This design was run with a modified .lib file in place of the original IHP SG13G2 PDK's. Gate delays, capacitances and power were changed (see the excerpt below), so these are not the results of the original IHP SG13G2. The PDK's .lef, .gds and wire RC files are unchanged.

$ cat src/rtl/bsmodmul_pkg.sv
// Shared constants and helpers for the bit-serial modular multiplier.
package bsmodmul_pkg;

  typedef enum logic {
    ST_IDLE = 1'b0,
    ST_ACC  = 1'b1
  } state_t;

  // Modulus p = 2^len - c, returned wide; callers narrow it to len+1 bits.
  function automatic logic [63:0] modp_const(input int len, input int c);
    return (64'd1 << len) - 64'(c);
  endfunction

  function automatic int clog2(input int v);
    int r;
    r = 0;
    for (int i = 0; i < 31; i++) begin
      if ((1 << i) < v) r = i + 1;
    end
    return r;
  endfunction

endpackage

$ cat src/rtl/bsmodmul_gen_modaddsub.sv
// (x + y) mod p for x + y < 2p: one add followed by one conditional subtract.
module modaddsub
  import bsmodmul_pkg::*;
#(
  parameter int LEN = 22,
  parameter int C   = 3
) (
  input  logic [LEN-1:0] x,
  input  logic [LEN-1:0] y,
  output logic [LEN-1:0] s
);

  localparam logic [LEN:0] P = (LEN+1)'(modp_const(LEN, C));

  logic [LEN:0]   sum;
  logic [LEN-1:0] diff;

  // The wrapped LEN-bit difference is exact whenever sum >= p, since sum - p < p.
  always_comb begin
    sum  = {1'b0, x} + {1'b0, y};
    diff = sum[LEN-1:0] - P[LEN-1:0];
    s    = (sum >= P) ? diff : sum[LEN-1:0];
  end

endmodule

$ cat src/rtl/bsmodmul_gen.sv
// Bit-serial modular multiplier q = (a*b) mod (2^LEN - C); a and q serial LSB-first,
// b parallel, fixed latency LEN with back-to-back frames, stall and mid-frame restart.
module bsmodmul_gen
  import bsmodmul_pkg::*;
#(
  parameter int LEN = 22,
  parameter int C   = 3
) (
  input  logic           clk,
  input  logic           reset,
  input  logic           ien,
  input  logic           a,
  input  logic [LEN-1:0] b,
  input  logic           isync,
  output logic           q,
  output logic           osync,
  output logic           busy
);

  localparam int             CW       = clog2(LEN + 1);
  localparam logic [CW-1:0]  CNT_LAST = CW'(LEN - 1);

  state_t         state_q, state_d;
  logic [LEN-1:0] acc_q, acc_d;
  logic [LEN-1:0] pw_q, pw_d;
  logic [LEN-1:0] sreg_q, sreg_d;
  logic [CW-1:0]  cnt_q, cnt_d;
  logic           osync_q, osync_d;

  logic [LEN-1:0] bmod, src, dbl, acc_in, addend, acc_sum;
  logic           last_bit;

  modaddsub #(.LEN(LEN), .C(C)) u_bmod (.x(b),      .y('0),     .s(bmod));
  modaddsub #(.LEN(LEN), .C(C)) u_dbl  (.x(src),    .y(src),    .s(dbl));
  modaddsub #(.LEN(LEN), .C(C)) u_acc  (.x(acc_in), .y(addend), .s(acc_sum));

  // On isync the weight is b itself and the accumulator starts empty.
  always_comb begin
    src      = isync ? bmod : pw_q;
    acc_in   = isync ? '0 : acc_q;
    addend   = a ? src : '0;
    last_bit = !isync && (state_q == ST_ACC) && (cnt_q == CNT_LAST);
  end

  always_ff @(posedge clk or negedge reset) begin
    if (!reset) begin
      state_q <= ST_IDLE;
    end else if (ien) begin
      state_q <= state_d;
    end
  end

  always_comb begin
    state_d = state_q;
    if (isync) begin
      state_d = ST_ACC;
    end else if (last_bit) begin
      state_d = ST_IDLE;
    end
  end

  always_comb begin
    busy = (state_q == ST_ACC);
  end

  always_comb begin
    acc_d   = acc_q;
    pw_d    = pw_q;
    cnt_d   = cnt_q;
    sreg_d  = {1'b0, sreg_q[LEN-1:1]};
    osync_d = 1'b0;
    if (isync) begin
      acc_d = acc_sum;
      pw_d  = dbl;
      cnt_d = CW'(1);
    end else if (state_q == ST_ACC) begin
      acc_d = acc_sum;
      pw_d  = dbl;
      if (last_bit) begin
        cnt_d   = '0;
        sreg_d  = acc_sum;
        osync_d = 1'b1;
      end else begin
        cnt_d = cnt_q + CW'(1);
      end
    end
  end

  always_ff @(posedge clk or negedge reset) begin
    if (!reset) begin
      acc_q   <= '0;
      pw_q    <= '0;
      cnt_q   <= '0;
      sreg_q  <= '0;
      osync_q <= 1'b0;
    end else if (ien) begin
      acc_q   <= acc_d;
      pw_q    <= pw_d;
      cnt_q   <= cnt_d;
      sreg_q  <= sreg_d;
      osync_q <= osync_d;
    end
  end

  always_comb begin
    q     = sreg_q[0];
    osync = osync_q;
  end

endmodule

$ cat config.mk
export PLATFORM = ihp-sg13g2
export DESIGN_NAME = bsmodmul_gen
export DESIGN_NICKNAME = d
export VERILOG_FILES = /design/src/rtl/bsmodmul_pkg.sv /design/src/rtl/bsmodmul_gen_modaddsub.sv /design/src/rtl/bsmodmul_gen.sv
export SDC_FILE = /design/constraint.sdc
export NUM_CORES = 1
export LEC_CHECK = 0
export ABC_AREA = 1
export BUFFER_PORTS_ARGS = -buffer_cell sg13g2_buf_2
export CAP_MARGIN = 20
export CORE_MARGIN = 30
export CORE_UTILIZATION = 50
export DETAILED_ROUTE_END_ITERATION = 6
export LIB_FILES = /design/modified/sg13g2_stdcell_typ_1p20V_25C.lib
export PLACE_DENSITY = 0.68
export SETUP_SLACK_MARGIN = 0.2
export SYNTH_ARGS = -nofsm -noshare
export SYNTH_HDL_FRONTEND = slang
export SYNTH_SLANG_ARGS = --single-unit
$ cat constraint.sdc
create_clock -name clk -period 3.4 [get_ports clk]
set_clock_uncertainty 0.2 [all_clocks]
set_input_delay 0.68 -clock clk [delete_from_list [all_inputs] [get_ports clk]]
set_output_delay 0.68 -clock clk [all_outputs]
set_load 0.02 [all_outputs]
$ cat ihp-sg13g2_excerpts/config.mk
# Excerpt of ihp-sg13g2/config.mk
# The design's config.mk overrides what is set with ?=.
export DONT_USE_CELLS += \
sg13g2_lgcp_1 \
sg13g2_sighold \
sg13g2_slgcp_1 \
sg13g2_dfrbp_2
export CORE_MARGIN ?= 17.5
export PLACE_DENSITY ?= 0.65
export MIN_ROUTING_LAYER    ?= Metal2
export MAX_ROUTING_LAYER    ?= Metal5
$ cat ihp-sg13g2_excerpts/tech.lef
# Excerpt of ihp-sg13g2/lef/sg13g2_tech.lef
LAYER Metal1
  TYPE ROUTING ;
  DIRECTION HORIZONTAL ;
  PITCH 0.42 ;
  WIDTH 0.16 ;
END Metal1
LAYER Metal2
  TYPE ROUTING ;
  DIRECTION VERTICAL ;
  PITCH 0.48 ;
  WIDTH 0.20 ;
END Metal2
LAYER Metal3
  TYPE ROUTING ;
  DIRECTION HORIZONTAL ;
  PITCH 0.42 ;
  WIDTH 0.20 ;
END Metal3
LAYER Metal4
  TYPE ROUTING ;
  DIRECTION VERTICAL ;
  PITCH 0.48 ;
  WIDTH 0.20 ;
END Metal4
LAYER Metal5
  TYPE ROUTING ;
  DIRECTION HORIZONTAL ;
  PITCH 0.42 ;
  WIDTH 0.20 ;
END Metal5
# Excerpt of ihp-sg13g2/lef/sg13g2_stdcell.lef
SITE CoreSite
  CLASS CORE ;
  SIZE 0.48 BY 3.78 ;
END CoreSite
$ cat ihp-sg13g2_excerpts/setRC.tcl
# Excerpt of ihp-sg13g2/setRC.tcl
# kohm/um and pF/um, for estimates until the routed wires are extracted.
set_layer_rc -layer Metal2 -resistance 2.53519E-03 -capacitance 1.69121E-04
set_layer_rc -layer Metal3 -resistance 1.54329E-03 -capacitance 1.82832E-04
set_layer_rc -layer Metal4 -resistance 6.31424E-04 -capacitance 1.66454E-04
set_layer_rc -layer Metal5 -resistance 6.84051E-04 -capacitance 8.57431E-05
set_wire_rc -signal -resistance 2.07259E-03 -capacitance 1.73072E-04
set_wire_rc -clock -resistance 2.48603E-03 -capacitance 1.44812E-04
$ cat ihp-sg13g2_excerpts/modified/cells.lib
/* modified .lib: these are not the original PDK's values */
/* An excerpt, not the whole library; the values are the modified ones that the flow read. It holds,
   for a selection of cell families, the type with the most total area after synthesis. Some cells
   of the worst setup path after synthesis are included. Some of that path's arcs have their delay
   table, with only the index points near the path's slews and loads. Of an arc's conditions, only
   those that set its delay on the path are kept. The other tables are samples, cut to their first
   index points. Other cells, attributes and tables are omitted. */
/* /design/modified/sg13g2_stdcell_typ_1p20V_25C.lib (modified) */
library (sg13g2_stdcell_typ_1p20V_25C) {
  delay_model : table_lookup;
  capacitive_load_unit (1,pf);
  leakage_power_unit : "1pW";
  time_unit : "1ns";
  voltage_unit : "1V";
  nom_voltage : 1.2;
  power_lut_template (POWER_7x7ds1) {
    variable_1 : input_transition_time;
    variable_2 : total_output_net_capacitance;
  }
  lu_table_template (TIMING_DELAY_7x7ds1) {
    variable_1 : input_net_transition;
    variable_2 : total_output_net_capacitance;
  }
  power_lut_template (passive_POWER_7x1ds1) {
    variable_1 : input_transition_time;
  }
  cell (sg13g2_a21oi_1) {
    area : 9.072;
    cell_leakage_power : 58.3833;
    pin (Y) {
      direction : "output";
      function : "!((A1*A2)+B1)";
      max_capacitance : 0.3;
      internal_power () {
        related_pin : "B1";
        rise_power (POWER_7x7ds1) {
          index_1 ("0.0186, 0.0966, 0.174");
          index_2 ("0.001, 0.0234");
          values ( \
            "0.00293236, 0.00351742", \
            "0.00285463, 0.00319201", \
            "0.00305599, 0.00309192" \
          );
        }
      }
    }
    pin (A1) {
      direction : "input";
      capacitance : 0.00322489;
    }
    pin (A2) {
      direction : "input";
      capacitance : 0.00326295;
    }
    pin (B1) {
      direction : "input";
      capacitance : 0.00307977;
    }
  }
  cell (sg13g2_a22oi_1) {
    area : 10.8486;
    pin (Y) {
      direction : "output";
      function : "!((A1*A2)+(B1*B2))";
      max_capacitance : 0.3;
      timing () {
        related_pin : "B2";
        timing_sense : negative_unate;
        timing_type : combinational;
        when : "(A1 * !A2)";
        cell_rise (TIMING_DELAY_7x7ds1) {
          index_1 ("0.0186, 0.0966, 0.174");
          index_2 ("0.001, 0.0234");
          values ( \
            "0.0361688, 0.134156", \
            "0.0567715, 0.160323", \
            "0.0698561, 0.185273" \
          );
        }
      }
    }
    pin (A1) {
      direction : "input";
      capacitance : 0.00332086;
    }
    pin (A2) {
      direction : "input";
      capacitance : 0.00331239;
    }
    pin (B1) {
      direction : "input";
      capacitance : 0.00325052;
    }
    pin (B2) {
      direction : "input";
      capacitance : 0.00322647;
    }
  }
  cell (sg13g2_and2_1) {
    area : 9.072;
    cell_leakage_power : 108.712;
    pin (X) {
      direction : "output";
      function : "(A*B)";
      max_capacitance : 0.3;
    }
    pin (A) {
      direction : "input";
      capacitance : 0.00246628;
    }
    pin (B) {
      direction : "input";
      capacitance : 0.00246004;
    }
  }
  cell (sg13g2_and3_2) {
    area : 12.7008;
    pin (X) {
      direction : "output";
      function : "(A*B*C)";
      max_capacitance : 0.6;
      timing () {
        related_pin : "A";
        timing_sense : positive_unate;
        timing_type : combinational;
        cell_fall (TIMING_DELAY_7x7ds1) {
          index_1 ("0.0186, 0.0966");
          index_2 ("0.001, 0.0468");
          values ( \
            "0.056329, 0.106763", \
            "0.0862924, 0.137495" \
          );
        }
      }
    }
    pin (A) {
      direction : "input";
      capacitance : 0.00247783;
    }
    pin (B) {
      direction : "input";
      capacitance : 0.00244824;
    }
    pin (C) {
      direction : "input";
      capacitance : 0.002452;
    }
  }
  cell (sg13g2_buf_1) {
    area : 7.2576;
    cell_leakage_power : 49.6426;
    pin (X) {
      direction : "output";
      function : "A";
      max_capacitance : 0.3;
    }
    pin (A) {
      direction : "input";
      capacitance : 0.00219549;
    }
  }
  cell (sg13g2_buf_8) {
    area : 23.5872;
    pin (X) {
      direction : "output";
      function : "A";
      max_capacitance : 2.4;
      timing () {
        related_pin : "A";
        timing_sense : positive_unate;
        timing_type : combinational;
        cell_fall (TIMING_DELAY_7x7ds1) {
          index_1 ("0.0966, 0.174");
          index_2 ("0.001, 0.1872");
          values ( \
            "0.0671327, 0.111857", \
            "0.0837078, 0.129882" \
          );
        }
      }
    }
    pin (A) {
      direction : "input";
      capacitance : 0.00830881;
    }
  }
  cell (sg13g2_dfrbpq_1) {
    area : 48.9888;
    cell_leakage_power : 408.413;
    pin (Q) {
      direction : "output";
      function : "IQ";
      max_capacitance : 0.3;
      timing () {
        related_pin : "CLK";
        timing_sense : non_unate;
        timing_type : rising_edge;
        cell_rise (TIMING_DELAY_7x7ds1) {
          index_1 ("0.0186, 0.0966");
          index_2 ("0.001, 0.0234, 0.039");
          values ( \
            "0.12036, 0.170598, 0.203951", \
            "0.14929, 0.199971, 0.233413" \
          );
        }
      }
    }
    pin (CLK) {
      direction : "input";
      capacitance : 0.0026035;
      internal_power () {
        rise_power (passive_POWER_7x1ds1) {
          index_1 ("0.0186, 0.0966, 0.174");
          values ( \
            "0.0162388, 0.0156709, 0.0157097" \
          );
        }
      }
    }
    pin (D) {
      direction : "input";
      capacitance : 0.00133444;
    }
    pin (RESET_B) {
      direction : "input";
      capacitance : 0.00478146;
    }
    ff (IQ,IQN) {
      clear : "RESET_B'";
      clocked_on : "CLK";
      next_state : "D";
    }
  }
  cell (sg13g2_inv_1) {
    area : 5.4432;
    cell_leakage_power : 40.9521;
    pin (Y) {
      direction : "output";
      function : "!(A)";
      max_capacitance : 0.3;
      timing () {
        related_pin : "A";
        timing_sense : negative_unate;
        timing_type : combinational;
        cell_fall (TIMING_DELAY_7x7ds1) {
          index_1 ("0.0186, 0.0966");
          index_2 ("0.001, 0.0234, 0.039");
          values ( \
            "0.019685, 0.0714267, 0.105542", \
            "0.0392874, 0.116671, 0.153927" \
          );
        }
      }
    }
    pin (A) {
      direction : "input";
      capacitance : 0.00215059;
    }
  }
  cell (sg13g2_mux2_1) {
    area : 18.144;
    cell_leakage_power : 201.998;
    pin (X) {
      direction : "output";
      function : "(!S*A0)+(S*A1)";
      max_capacitance : 0.3;
      timing () {
        related_pin : "A0";
        timing_sense : positive_unate;
        timing_type : combinational;
        cell_rise (TIMING_DELAY_7x7ds1) {
          index_1 ("0.0186, 0.0966");
          index_2 ("0.001, 0.0234");
          values ( \
            "0.080873, 0.153164", \
            "0.117227, 0.189858" \
          );
        }
      }
    }
    pin (A0) {
      direction : "input";
      capacitance : 0.0030308;
    }
    pin (A1) {
      direction : "input";
      capacitance : 0.00314422;
    }
    pin (S) {
      direction : "input";
      capacitance : 0.00550484;
    }
  }
  cell (sg13g2_nand2_1) {
    area : 7.2576;
    cell_leakage_power : 43.8726;
    pin (Y) {
      direction : "output";
      function : "!(A*B)";
      max_capacitance : 0.3;
    }
    pin (A) {
      direction : "input";
      capacitance : 0.00259734;
    }
    pin (B) {
      direction : "input";
      capacitance : 0.00268031;
    }
  }
  cell (sg13g2_nand2_2) {
    area : 10.8864;
    pin (Y) {
      direction : "output";
      function : "!(A*B)";
      max_capacitance : 0.6;
      timing () {
        related_pin : "B";
        timing_sense : negative_unate;
        timing_type : combinational;
        cell_fall (TIMING_DELAY_7x7ds1) {
          index_1 ("0.0186, 0.0966, 0.174");
          index_2 ("0.001, 0.0468");
          values ( \
            "0.0382354, 0.151831", \
            "0.0653853, 0.193974", \
            "0.080628, 0.229941" \
          );
        }
      }
    }
    pin (A) {
      direction : "input";
      capacitance : 0.00503246;
    }
    pin (B) {
      direction : "input";
      capacitance : 0.00514182;
    }
  }
  cell (sg13g2_nor2_1) {
    area : 7.2576;
    cell_leakage_power : 37.3156;
    pin (Y) {
      direction : "output";
      function : "!(A+B)";
      max_capacitance : 0.3;
      internal_power () {
        related_pin : "B";
        rise_power (POWER_7x7ds1) {
          index_1 ("0.0186, 0.0966, 0.174");
          index_2 ("0.001, 0.0234");
          values ( \
            "0.00422965, 0.00502076", \
            "0.00407169, 0.00454115", \
            "0.00436347, 0.00449926" \
          );
        }
      }
    }
    pin (A) {
      direction : "input";
      capacitance : 0.00279743;
    }
    pin (B) {
      direction : "input";
      capacitance : 0.00268554;
    }
  }
  cell (sg13g2_nor2_2) {
    area : 10.8864;
    pin (Y) {
      direction : "output";
      function : "!(A+B)";
      max_capacitance : 0.3;
      timing () {
        related_pin : "B";
        timing_sense : negative_unate;
        timing_type : combinational;
        cell_rise (TIMING_DELAY_7x7ds1) {
          index_1 ("0.0186, 0.0966");
          index_2 ("0.001, 0.0234");
          values ( \
            "0.0279548, 0.0893855", \
            "0.0464264, 0.119918" \
          );
        }
      }
    }
    pin (A) {
      direction : "input";
      capacitance : 0.00533905;
    }
    pin (B) {
      direction : "input";
      capacitance : 0.00515597;
    }
  }
  cell (sg13g2_o21ai_1) {
    area : 9.072;
    cell_leakage_power : 59.5208;
    pin (Y) {
      direction : "output";
      function : "!((A1+A2)*B1)";
      max_capacitance : 0.3;
      timing () {
        related_pin : "A1";
        timing_sense : negative_unate;
        timing_type : combinational;
        cell_rise (TIMING_DELAY_7x7ds1) {
          index_1 ("0.0186, 0.0966");
          index_2 ("0.001, 0.0234, 0.039");
          values ( \
            "0.0768677, 0.257171, 0.380632", \
            "0.109651, 0.294437, 0.418223" \
          );
        }
      }
    }
    pin (A1) {
      direction : "input";
      capacitance : 0.0028321;
    }
    pin (A2) {
      direction : "input";
      capacitance : 0.0028061;
    }
    pin (B1) {
      direction : "input";
      capacitance : 0.00269609;
    }
  }
  cell (sg13g2_or3_1) {
    area : 12.7008;
    cell_leakage_power : 98.7576;
    pin (X) {
      direction : "output";
      function : "(A+B+C)";
      max_capacitance : 0.3;
      timing () {
        related_pin : "A";
        timing_sense : positive_unate;
        timing_type : combinational;
        cell_rise (TIMING_DELAY_7x7ds1) {
          index_1 ("0.0186, 0.0966, 0.174");
          index_2 ("0.001, 0.0234");
          values ( \
            "0.0497084, 0.101792", \
            "0.0811903, 0.133577", \
            "0.102594, 0.155822" \
          );
        }
      }
    }
    pin (A) {
      direction : "input";
      capacitance : 0.00285365;
    }
    pin (B) {
      direction : "input";
      capacitance : 0.00278039;
    }
    pin (C) {
      direction : "input";
      capacitance : 0.00264339;
    }
  }
  cell (sg13g2_xnor2_1) {
    area : 14.5152;
    cell_leakage_power : 120.756;
    pin (Y) {
      direction : "output";
      function : "!(A^B)";
      max_capacitance : 0.3;
      timing () {
        related_pin : "B";
        timing_sense : non_unate;
        timing_type : combinational;
        cell_rise (TIMING_DELAY_7x7ds1) {
          index_1 ("0.0186, 0.0966, 0.174");
          index_2 ("0.001, 0.0234");
          values ( \
            "0.0433688, 0.165793", \
            "0.069404, 0.198925", \
            "0.0857321, 0.230457" \
          );
        }
      }
    }
    pin (A) {
      direction : "input";
      capacitance : 0.00528448;
    }
    pin (B) {
      direction : "input";
      capacitance : 0.00478301;
    }
  }
}
The following results are with the modified .lib, not the original.
-- Word-level counts from Yosys, hierarchy flattened
Index checks and enable logic that the tools add are counted.
- register bits after elaboration: 73
- equal/unequal tests: 1
- mux-type cells: 21
- $lt $le $gt $ge: 3
- reduce and logical (&&, ||, !) cells: 7
- $add $sub $neg: 6
- operators by type and width (kind ; number):
    2-to-1 mux 22 bit ; 13
    subtractor 22 bit (second input constant) ; 3
    adder 22 x 22 -> 23 bit ; 2
    >= comparator 23 x 22 -> 1 bit (second input constant) ; 2
    >= comparator 22 bit (second input constant) ; 1
    2-to-1 mux 5 bit ; 3
    adder 5 x 1 -> 5 bit (second input constant) ; 1
    == test 5 bit (second input constant) ; 1
    2-to-1 mux 1 bit ; 5
    AND reduction 2 bit ; 2
    nonzero test 2 bit ; 2
    logical AND 1 bit ; 2
    logical NOT 1 bit ; 1

-- Logic depth before layout (Yosys ltp)
- depth after elaboration: 10
- gate-level depth with buffers: 40

-- Hierarchy
From an unflattened synthesis, not the netlist that was laid out.
- cell total of the unflattened synthesis: 1227
- area, all modules: 14126.8 µm²
- modules (own cells, without submodules) (module ; seq. area each (µm²) ; area an instance (µm²) ; times used ; cells each):
    bsmodmul_gen ; 3576.2 ; 7105.2 ; 1 ; 432
    modaddsub ; 0.0 ; 2340.5 ; 3 ; 265

-- Least setup slack after synthesis
OpenSTA, ideal clock, no wires.
- path type: input port to flip-flop
- start: input port b[13]
- end: register sreg_q[7]
- arrival: 2868 ps
- required time: 3110 ps
- library setup time: 90 ps
- path buffers: 1
- cell stages on the path: 32
- setup slack: 243 ps
- cell sequence: nand2_2 nor2_2 nand2_2 nor3_2 nand2b_2 a22oi_1 nor2_2 and3_2 nor2_2 xnor2_1 nand2_2 nor2_2 inv_2 nor2_2 nand2_2 nor2_1 nor2b_2 nand2_2 nor3_2 nand3_1 nor2_1 nand2_2 nor2_1 nand2_2 nor3_2 a21oi_2 buf_8 nor2_2 xor2_1 nand2_1 a22oi_1 inv_1
- longest elaborated chain between the ends: 10
- elaborated cells between the ends (all ways): 12
- classes of those cells: add/sub: 3; order compare: 2; mux: 7
- RTL lines (element ; line ; RTL):
    start, declared ; bsmodmul_gen.sv:13 ; input logic [LEN-1:0] b,
    subtractor 22 bit or >= comparator 22 bit (tied branches) ; bsmodmul_gen_modaddsub.sv:21, bsmodmul_gen_modaddsub.sv:22 ;
    2-to-1 mux 22 bit (*) ; bsmodmul_gen_modaddsub.sv:22 ; s = (sum >= P) ? diff : sum[LEN-1:0];
    2-to-1 mux 22 bit (*) ; bsmodmul_gen.sv:39 ; src = isync ? bmod : pw_q;
    2-to-1 mux 22 bit (*) ; bsmodmul_gen.sv:41 ; addend = a ? src : '0;
    adder 22 x 22 -> 23 bit (*) ; bsmodmul_gen_modaddsub.sv:20 ; sum = {1'b0, x} + {1'b0, y};
    >= comparator 23 x 22 -> 1 bit or subtractor 22 bit (tied branches) ; bsmodmul_gen_modaddsub.sv:22, bsmodmul_gen_modaddsub.sv:21 ;
    2-to-1 mux 22 bit (*) ; bsmodmul_gen_modaddsub.sv:22 ;
    2-to-1 mux 22 bit (*) ; bsmodmul_gen.sv:79 ; if (last_bit) begin
    2-to-1 mux 22 bit (*) ; bsmodmul_gen.sv:76 ; end else if (state_q == ST_ACC) begin
    2-to-1 mux 22 bit (*) ; bsmodmul_gen.sv:72 ; if (isync) begin
    end signal, assigned ; bsmodmul_gen.sv:100 ; sreg_q <= sreg_d;
    end, declared ; bsmodmul_gen.sv:26 ; logic [LEN-1:0] sreg_q, sreg_d;
Every way passes the cells marked *; elsewhere a longest branch is shown, timed or not.
A chain may end at the register's enable or synchronous reset.

-- Worst setup path in the final report
- start: input port b[19]
- end: register sreg_q[7]
The elaborated chain is that of the path after synthesis.

-- Cells and area after synthesis, for the excerpt's cell types
- cells by type (library cell ; number ; area (µm²)):
    dfrbpq_1 ; 73 ; 3576.2
    nor2_1 ; 139 ; 1008.8
    a21oi_1 ; 109 ; 988.8
    inv_1 ; 149 ; 811.0
    xnor2_1 ; 38 ; 551.6
    a22oi_1 ; 46 ; 499.0
    nand2_1 ; 44 ; 319.3
    nor2_2 ; 26 ; 283.0
    buf_1 ; 26 ; 188.7
    and2_1 ; 19 ; 172.4
    nand2_2 ; 13 ; 141.5
    mux2_1 ; 3 ; 54.4
    buf_8 ; 1 ; 23.6
    o21ai_1 ; 2 ; 18.1
    and3_2 ; 1 ; 12.7
    or3_1 ; 1 ; 12.7
    types not in the excerpt (18) ; 140 ; 1504.1
    all cells ; 830 ; 10166.2

-- Slew, load and delay along the worst setup path after synthesis
OpenSTA, ideal clock, no wires.
- path type: input port to flip-flop
- arrival at the input port: 0.6800 ns
- arcs (library cell ; arc ; transitions ; slew at the input (ns) ; output load (pF) ; arc delay (ns)):
    nand2_2 ; B -> Y ; rise -> fall ; 0.0000 ; 0.0054 ; 0.0423
    nor2_2 ; A -> Y ; fall -> rise ; 0.0296 ; 0.0079 ; 0.0572
    nand2_2 ; A -> Y ; rise -> fall ; 0.0468 ; 0.0082 ; 0.0596
    nor3_2 ; A -> Y ; fall -> rise ; 0.0474 ; 0.0083 ; 0.1008
    nand2b_2 ; B -> Y ; rise -> fall ; 0.0826 ; 0.0066 ; 0.0675
    a22oi_1 ; B2 -> Y ; fall -> rise ; 0.0501 ; 0.0189 ; 0.1246
    nor2_2 ; B -> Y ; rise -> fall ; 0.1441 ; 0.0084 ; 0.0575
    and3_2 ; A -> X ; fall -> fall ; 0.0390 ; 0.0129 ; 0.0773
    nor2_2 ; B -> Y ; fall -> rise ; 0.0286 ; 0.0048 ; 0.0410
    xnor2_1 ; B -> Y ; rise -> rise ; 0.0357 ; 0.0104 ; 0.1013
    nand2_2 ; A -> Y ; rise -> fall ; 0.1095 ; 0.0108 ; 0.0882
    nor2_2 ; A -> Y ; fall -> rise ; 0.0673 ; 0.0043 ; 0.0581
    [8 not listed] ; - ; - ; - ; - ; -
    nor2_1 ; B -> Y ; fall -> rise ; 0.0623 ; 0.0051 ; 0.0665
    nand2_2 ; A -> Y ; rise -> fall ; 0.0614 ; 0.0026 ; 0.0492
    nor2_1 ; B -> Y ; fall -> rise ; 0.0435 ; 0.0051 ; 0.0610
    nand2_2 ; A -> Y ; rise -> fall ; 0.0598 ; 0.0050 ; 0.0553
    nor3_2 ; C -> Y ; fall -> rise ; 0.0424 ; 0.0062 ; 0.0692
    a21oi_2 ; A1 -> Y ; rise -> fall ; 0.0704 ; 0.0456 ; 0.1175
    buf_8 ; A -> X ; fall -> fall ; 0.1110 ; 0.0407 ; 0.0798
    nor2_2 ; B -> Y ; fall -> rise ; 0.0226 ; 0.0049 ; 0.0397
    xor2_1 ; B -> X ; rise -> rise ; 0.0436 ; 0.0058 ; 0.1037
    nand2_1 ; A -> Y ; rise -> fall ; 0.0758 ; 0.0032 ; 0.0652
    a22oi_1 ; B2 -> Y ; fall -> rise ; 0.0471 ; 0.0022 ; 0.0490
    inv_1 ; A -> Y ; rise -> fall ; 0.0457 ; 0.0013 ; 0.0274
- arrival: 2.8677 ns
- required time: 3.1104 ns
- setup slack: 0.2426 ns

The following results are with the modified .lib, not the original.
==> out/qor.csv <==
metric,value,unit
outcome,"complete, but fails checks",
violated checks,fanout limit,
Die Y,202.6,microns
Antenna diodes,0,
fin crit period,3.320,ns
Initial Utilization,0.5117,
DIE AREA,41050,sq um
Overall Global Routing Usage,0.06893,
DR top layer,Metal5,
hold depth,2,
largest net degree at the start of global routing,17,
Leak,355.1,nW
"antenna viol nets, final",0,
crit-path max FO,8,
cell count after synthesis,830,
total CTS buffers,17,
# rows,37,
Routed WL,22200,microns
IO Port Bufs,29,
vias in the first global route,5878,
kind of critical path,in2reg,
Final Max Tran Viols,0,
FMAX,301.2,MHz
Clock Latency Late Sink,0.18,ns
"commonest non-fill, non-tap cells in the layout","166 x buf_1, 144 x inv_1, 121 x nor2_1",
CP max stage cell,xor2_1,
critical path's top delay family,simple AND/OR/NAND/NOR gates,
CTS Hold Buffers Added,0,
DRT Pass-1 Iters,7,
final hold vios,0,
DR vias/cell,5.868,
r2r setup slk,0.80,ns
area occupied by multi-input gates,5773,sq um
reg-to-reg endpoint,sreg_q[7],
routed via count,6120,
post-DP HPWL,16310,microns
#FFs+latches synth,73,
Worst Hold Path EP,pw_q[18],
Post-Syn Area,10170,sq um
Ports,30,
FF-to-FF path depth,30,
syn_nets,857,
final setup fails,0,
crit path DAT,3.21,ns
drt initial violations,301,
Max-slew headroom,0.8719,
P per Cell Area,321.3,nW/um^2
Layout Nets,1065,
Critical Path Max Stage Delay,0.13,ns
Synth-to-Final Area Change,26.05,%
CP required,3.29,ns
RSZ-0062 raised after global routing,true,
crit end category,register,
WL/cell,21.28,microns
Design Power,4.118,mW
fin crit share,0.9765,
cell mode on critical path,nor2b_2,
antenna violations before repair,0,
Metal2 Wirelength,11400,microns
Root Buffer,buf_8,
CP Buf/Inv Count,9,
H-tree depth,4,
storage element area,3576,sq um
hold path start,pw_q[18],
remaining global-route overflow,0,
Max Root-Sink Buffers,2,
Max VDD drop,6.373,mV
Hold Path Class,reg2reg,
DRC Markers,0,
"Reg clk slew, reported paths",0.02,ns
max-fanout violation count,1,
DR WL Metal4,1105,microns
slew of the pin with the lowest slew margin,0.3213,ns
worst hold slack,0.02653,ns
fillcell total,1054,
R2R Path Start,pw_q[1],
Num Clock Sinks,73,
Core Region,19870,sq um
Post-Syn Area per Cell,12.25,sq um
Yosys cell types,34,
routability cong.,0.5067,
first-pass GRT wire length,34500,microns
CP startpoint,b[19],
"Seq/Total Area, Yosys",0.3518,
Tapcell Cnt,0,
total number of yosys warnings,1,
chip width,202.6,microns
CTS tree,done,
proportion of layout cells with a drive suffix above 1,0.2128,
Max Cap Violations,0,
Worst setup SP type,primary input,
"most common cell after layout, fill and taps aside",buf_1,
Metal3 wire len,9652,microns
==> worst min-delay path: cells and delay by family, from the launching register on <==
kind | cells | cell delay [ns]
AO/OA/AOI/OAI | 1 | 0.04
flip-flops | 1 | 0.13
buffers and inverters | 1 | 0.02
==> state kept, by name, summed over array words and instances (netlist names) <==
signal,count
sreg_q,22
pw_q,22
busy,1
acc_q,22
cnt_q,5
osync,1
==> Yosys cell counts <==
library cell,instances,area [sq um]
and4_1,1,14.52
buf_2,5,45.36
nor3_2,3,48.99
buf_1,26,188.7
nand2_2,13,141.5
nor3_1,23,208.7
and3_1,3,38.10
o21ai_1,2,18.14
or3_1,1,12.70
mux2_1,3,54.43
a22oi_1,46,499.0
nand4_1,7,76.20
a21oi_1,109,988.8
inv_2,5,36.29
buf_4,1,14.52
nand2_1,44,319.3
nor2b_1,32,290.3
nand2b_2,1,14.52
nor2_1,139,1009
and3_2,1,12.70
nor2_2,26,283.0
nor4_1,7,76.20
xor2_1,6,87.09
buf_8,1,23.59
nand2b_1,5,45.36
nor2b_2,20,254.0
a21oi_2,5,72.58
nor4_2,2,43.55
nand3_1,12,108.9
a221oi_1,2,29.03
and2_1,19,172.4
xnor2_1,38,551.6
dfrbpq_1,73,3576
inv_1,149,811.0
==> per-layer routing <==
metal / GRT usage / vias up
Metal2: 0.1689 / 2804
Metal5: 0 / -
Metal1: - / 3116
Metal3: 0.1118 / 196
Metal4: 0.001270 / 4
==> logic make-up (layout without fill, tap and decap cells) <==
group / after synthesis / count (layout) / share of synthesized area
compound gates: 164 / 164 / 0.1581
xor+xnor: 44 / 44 / 0.06282
buf+inv: 187 / 400 / 0.1101
flops: 73 / 73 / 0.3518
mux: 3 / 3 / 0.005354
simple gates: 359 / 359 / 0.3118
==> how the worst max path moves through the flow <==
stage               cells past startpoint          to  slack, ns
floorplan                              32   sreg_q[7]       0.24
global placement                       38   sreg_q[5]       0.02
detailed placement                     38   sreg_q[5]      -0.07
CTS                                    34   sreg_q[3]       0.13
global route                           39  sreg_q[18]      -0.14
finish                                 38   sreg_q[7]       0.08
==> final cells by class <==
class                      instances  area share
inverter                         154     0.06682
clock buffer                      24     0.06342
timing repair buffer             222      0.1403
sequential                        73      0.2790
multi-input combinational        570      0.4505
==> power by group <==
group          switching [mW]  internal (mW)
clock network           0.298          0.832
logic                   0.432          0.520
registers              0.0642           1.97
==> stage by stage <==
| stage | std cells | TNS [ns] | instance area, sq um | setup slack (ns) | utilization |
|---|---|---|---|---|---|
| finish | 1043 | 0 | 12820 | 0.07993 | 0.6450 |
| global route | 1043 | -3.597 | 12820 | -0.1436 | 0.6450 |
| CTS | 1017 | 0 | 12430 | 0.1347 | 0.6253 |
| detailed placement | 959 | -1.335 | 11160 | -0.07435 | 0.5615 |
| global placement | 959 | 0 | 11160 | 0.02240 | 0.5615 |
| floorplan | 830 | 0 | 10170 | 0.2426 | - |
==> timing repair <==
| action | CTS | global route |
|---|---|---|
| endpoints found under the setup margin | 40 | 54 |
| setup buffers | 34 | 26 |
| pin swaps | 31 | 42 |
| endpoints found under the hold margin | 0 | 0 |
| resized for setup | 38 | 48 |
Note: power is estimated with default switching activity, not from simulation.
